<file path="src/rtl/systolic_byte_responder.sv">
// Byte-wide host-port slave holding 2x2 A/B operands and C results, with a
// sequential one-MAC-per-cycle matrix-multiply engine (C = A x B).
module systolic_byte_responder #(
    parameter int unsigned A_BASE = 0,
    parameter int unsigned B_BASE = 32,
    parameter int unsigned C_BASE = 48
) (
    input  logic       clk,
    input  logic       rst,
    input  logic [7:0] data_in,
    output logic [7:0] data_out,
    input  logic [5:0] addr,
    input  logic       write_en,
    input  logic       read_en,
    input  logic       start,
    output logic       ready,
    output logic       done
);

    typedef enum logic [1:0] {StIdle, StBusy, StDone} state_e;

    localparam logic [5:0] ABase = A_BASE[5:0];
    localparam logic [5:0] BBase = B_BASE[5:0];
    localparam logic [5:0] CBase = C_BASE[5:0];

    state_e      state_q, state_d;
    logic [2:0]  k_q, k_d;
    logic        ready_d, done_d;

    // A index = 2i+t, B index = 2t+j, C index = 2i+j
    logic [15:0] a_q [4];
    logic [15:0] b_q [4];
    logic [31:0] c_q [4];

    logic [5:0]  a_off, b_off, c_off;
    logic        a_hit, b_hit, c_hit;
    logic [7:0]  rdata;
    logic [31:0] c_word;
    logic        wr_ok, start_go;
    logic [1:0]  ai, bi, ci;
    logic [31:0] ext_a, ext_b, mult;

    assign a_off = addr - ABase;
    assign b_off = addr - BBase;
    assign c_off = addr - CBase;
    assign a_hit = a_off < 6'd8;
    assign b_hit = b_off < 6'd8;
    assign c_hit = c_off < 6'd16;

    assign wr_ok    = write_en && (state_q != StBusy);
    assign start_go = start && (state_q != StBusy);

    // k = {i, j, t}
    assign ai    = {k_q[2], k_q[0]};
    assign bi    = {k_q[0], k_q[1]};
    assign ci    = {k_q[2], k_q[1]};
    assign ext_a = {{16{a_q[ai][15]}}, a_q[ai]};
    assign ext_b = {{16{b_q[bi][15]}}, b_q[bi]};
    // Low 32 bits of the product are identical for signed and unsigned operands.
    assign mult  = ext_a * ext_b;

    assign c_word = c_q[c_off[3:2]];

    always_comb begin
        rdata = 8'h00;
        if (a_hit) begin
            rdata = a_off[0] ? a_q[a_off[2:1]][15:8] : a_q[a_off[2:1]][7:0];
        end else if (b_hit) begin
            rdata = b_off[0] ? b_q[b_off[2:1]][15:8] : b_q[b_off[2:1]][7:0];
        end else if (c_hit) begin
            unique case (c_off[1:0])
                2'd0:    rdata = c_word[7:0];
                2'd1:    rdata = c_word[15:8];
                2'd2:    rdata = c_word[23:16];
                default: rdata = c_word[31:24];
            endcase
        end
    end

    always_comb begin
        state_d = state_q;
        k_d     = k_q;
        unique case (state_q)
            StIdle, StDone: begin
                if (start) begin
                    state_d = StBusy;
                    k_d     = 3'd0;
                end
            end
            StBusy: begin
                k_d = k_q + 3'd1;
                if (k_q == 3'd7) begin
                    state_d = StDone;
                end
            end
            default: state_d = StIdle;
        endcase
        ready_d = (state_d != StBusy);
        done_d  = (state_d == StDone);
    end

    always_ff @(posedge clk or posedge rst) begin
        if (rst) begin
            state_q <= StIdle;
            k_q     <= 3'd0;
            ready   <= 1'b0;
            done    <= 1'b0;
        end else begin
            state_q <= state_d;
            k_q     <= k_d;
            ready   <= ready_d;
            done    <= done_d;
        end
    end

    always_ff @(posedge clk or posedge rst) begin
        if (rst) begin
            for (int n = 0; n < 4; n++) begin
                a_q[n] <= 16'h0000;
                b_q[n] <= 16'h0000;
                c_q[n] <= 32'h0000_0000;
            end
            data_out <= 8'h00;
        end else begin
            if (wr_ok && a_hit) begin
                if (a_off[0]) a_q[a_off[2:1]][15:8] <= data_in;
                else          a_q[a_off[2:1]][7:0]  <= data_in;
            end
            if (wr_ok && b_hit) begin
                if (b_off[0]) b_q[b_off[2:1]][15:8] <= data_in;
                else          b_q[b_off[2:1]][7:0]  <= data_in;
            end
            if (start_go) begin
                for (int n = 0; n < 4; n++) begin
                    c_q[n] <= 32'h0000_0000;
                end
            end else if (state_q == StBusy) begin
                c_q[ci] <= c_q[ci] + mult;
            end
            if (read_en && !write_en) begin
                data_out <= rdata;
            end
        end
    end

endmodule
</file>
<file path="config.mk">
export PLATFORM = asap7
export DESIGN_NAME = systolic_byte_responder
export DESIGN_NICKNAME = d
export VERILOG_FILES = /design/src/rtl/systolic_byte_responder.sv
export SDC_FILE = /design/constraint.sdc
export NUM_CORES = 1
export LEC_CHECK = 0
export ABC_AREA = 0
export BUFFER_PORTS_ARGS = -buffer_cell BUFx2_ASAP7_75t_R
export CORE_MARGIN = 1.5
export CORE_UTILIZATION = 26
export CORNER = TC
export CTS_CLUSTER_SIZE = 16
export DETAILED_ROUTE_END_ITERATION = 10
export HOLD_SLACK_MARGIN = 3.0
export PLACE_DENSITY = 0.52
export SLEW_MARGIN = 25
export SYNTH_ARGS = -nofsm -noshare
export SYNTH_HDL_FRONTEND = slang
export SYNTH_SLANG_ARGS = --single-unit
</file>
<file path="constraint.sdc">
# times in ps, capacitances in fF
create_clock -name clk -period 950 [get_ports clk]
set_clock_uncertainty 15 [all_clocks]
set_input_delay 0 -clock clk [delete_from_list [all_inputs] [get_ports clk]]
set_output_delay 0 -clock clk [all_outputs]
set_load 0.5 [all_outputs]
</file>
==> results.ini <==
[cells_and_area]
drive_gt1_frac = 0.344
nNetsFinal = 4251
final_cell_mix = 623 x INVx1, 374 x BUFx3, 281 x NAND2x1
antenna_cells = 0
nFillCells = 7162
final_common_cell = INVx1
regArea_sq_um = 102
syn_to_final_growth_pct = 17.0
final_util = 0.308
layoutNonFillerInstCount = 4322
multiInputGateArea_sq_um = 256

[detailed_routing]
wl_m2_microns = 4550
drc = 0
avgRoutedWirePerCell_microns = 2.53
drt-pass1-iter-count = 4
drt_wl_total_microns = 11000
drtIter0Drc = 703
dr_wl_m3_microns = 5360
vias = 30900
ant_nets = 0
wl_m4_microns = 941
drt-vias-per-instance = 7.14

[sta]
slew_viol_final = 0
hold_viol_final = 0
slew_headroom = 0.265
setup_slack_ps = -39.7
max_freq_mhz = 1010
timing.final.crit_period_ps = 990
period_share = 1.04
setup_viol = 38
setup_tns_ps = -907
tightest_slew_ps = 235
rsz0062_at_grt = yes

[grt]
track_usage = 0.0719
overflow = 0
grt_pass1_wl_microns = 16200
grt_max_degree = 78
grt_pass1_vias = 27300

[synthesis]
yosysSeqAreaShare = 0.255
yosys.cell_types.count = 43
yosys_warnings = 1
ys_dominant_reg_cell = DFFASRHQNx1
synth_area_per_cell_sq_um = 0.120
synth_seq_cells = 270
synth_area_sq_um = 401
synthCells = 3330
async_flop_share = 1.00

[place]
placedCellCount = 4147
place_hpwl_microns = 8030
port_buffers = 28
place.gp.congestion = 0.581
pre_cts_slack_ps = -62.6

[worst_setup_path]
critPathBufInv = 11
crit_arrival_ps = 1056
crit_path_end_kind = flip-flop
critPathTopFamily = buffers and inverters
critical-path-slowest-cell = DFFASRHQNx1
startpoint = k_q[0]
critPathLaunchType = flip-flop
crit_type = flip-flop to flip-flop
slowest_delay_ps = 63
worstPathRequired_ps = 1016
path_max_fanout = 7
regToRegStartpoint = k_q[0]

[run_status]
violations = negative setup slack
outcome = finished, violations left

[floorplanning]
ios = 29
core_area_sq_um = 1520
row_count = 144
die_x_microns = 42.3
die_h_microns = 42.3
start_util = 0.263
dieArea_sq_um = 1790

[clock_network]
path_clk_slew_ps = 14
clock-root-buffer = BUFx8
cts_max_path_buffers = 3
clock-sinks = 270
h-tree-depth = 1
cts_buffers = 21
worstSkewPairLatency_ps = 97
cts_tree = done

[job]
maxCapViolCount = 0

[hold_path]
worstHoldStart = data_in[1]
min_path_type = input port to flip-flop

through the flow:
step	hold slack (ps)	area, sq um
detailed placement	25.6	445
global placement	25.7	445
floorplan	-7.10	414
finish	10.2	469
CTS	3.50	466
global route	9.30	469
logic make-up after synthesis:
kind of cell	count (synthesis)	synth area share
simple gates	1059	0.233
fa+ha+maj	307	0.150
other cells	1	0.000109
compound gates	686	0.188
buf+inv	851	0.111
flops	270	0.255
xor+xnor	156	0.0624
Yosys cell counts, drive strengths merged (14+ instances only):
| cell | count | area, sq um |
|---|---|---|
| INV | 632 | 27.7 |
| AOI21 | 18 | 2.10 |
| MAJ | 34 | 4.46 |
| NOR2 | 258 | 22.6 |
| XNOR2 | 77 | 12.3 |
| NAND2 | 289 | 25.3 |
| OA211 | 229 | 26.7 |
| AND3 | 32 | 2.80 |
| OAI21 | 116 | 13.5 |
| AND4 | 14 | 1.43 |
| OAI22 | 20 | 2.92 |
| AND2 | 240 | 21.0 |
| AO21 | 226 | 19.8 |
| OR3 | 186 | 16.3 |
| DFFASRHQN | 270 | 102 |
| OR2 | 32 | 2.80 |
| FA | 273 | 55.7 |
| XOR2 | 79 | 12.7 |
| OA21 | 36 | 3.67 |
| BUF | 219 | 16.6 |
layout make-up:
class / count / area share
Timing Repair inverter: 1 / 0.000187
Tap cell: 361 / 0.0224
Sequential cell: 270 / 0.218
Timing Repair Buffer: 553 / 0.113
Inverter: 632 / 0.0595
Clock buffer: 22 / 0.0139
Multi-Input combinational cell: 2210 / 0.547
Tie cell: 270 / 0.0252
Clock inverter: 3 / 0.00124
timing repair:
item | in CTS | in global routing
hold endpoints to repair | 213 | 0
pin swaps | 106 | 77
endpoints found under the setup margin | 50 | 60
setup buffers | 56 | 18
hold buffers | 67 | 0
gates cloned | 7 | 1
layer usage:
layer / vias to the layer above / share of wire / GRT usage
M7: - / 0 / 0
M6: 0 / 0 / 0
M5: 0 / 0.0093 / 0.00472
M4: 87 / 0.086 / 0.0107
M3: 1701 / 0.49 / 0.147
M2: 18200 / 0.42 / 0.185
M1: 10900 / - / -
registers in the layout (all words and copies together), names as in the netlist:
| name | count |
|---|---|
| b_q | 64 |
| ready | 1 |
| done | 1 |
| a_q | 64 |
| c_q | 128 |
| data_out | 8 |
| state_q | 1 |
| k_q | 3 |
worst min-delay path, delay by kind of cell:
family          cells  cell delay, ps
compound gates      1              31
buf+inv             5             102
final timing paths:
path | cells past startpoint | slack [ps] | to
min in group asynchronous | 8 | 20 | b_q[1]
max reg2reg | 31 | -40 | c_q[126]
min reg2reg | 1 | 43 | c_q[15]
max in group asynchronous | 8 | 815 | c_q[94]
min | 6 | 10 | a_q[57]
max | 31 | -40 | c_q[126]
Power is left out: the tool's default activity adds up to more than one toggle a clock period on the data nets, which glitch-free logic cannot reach.
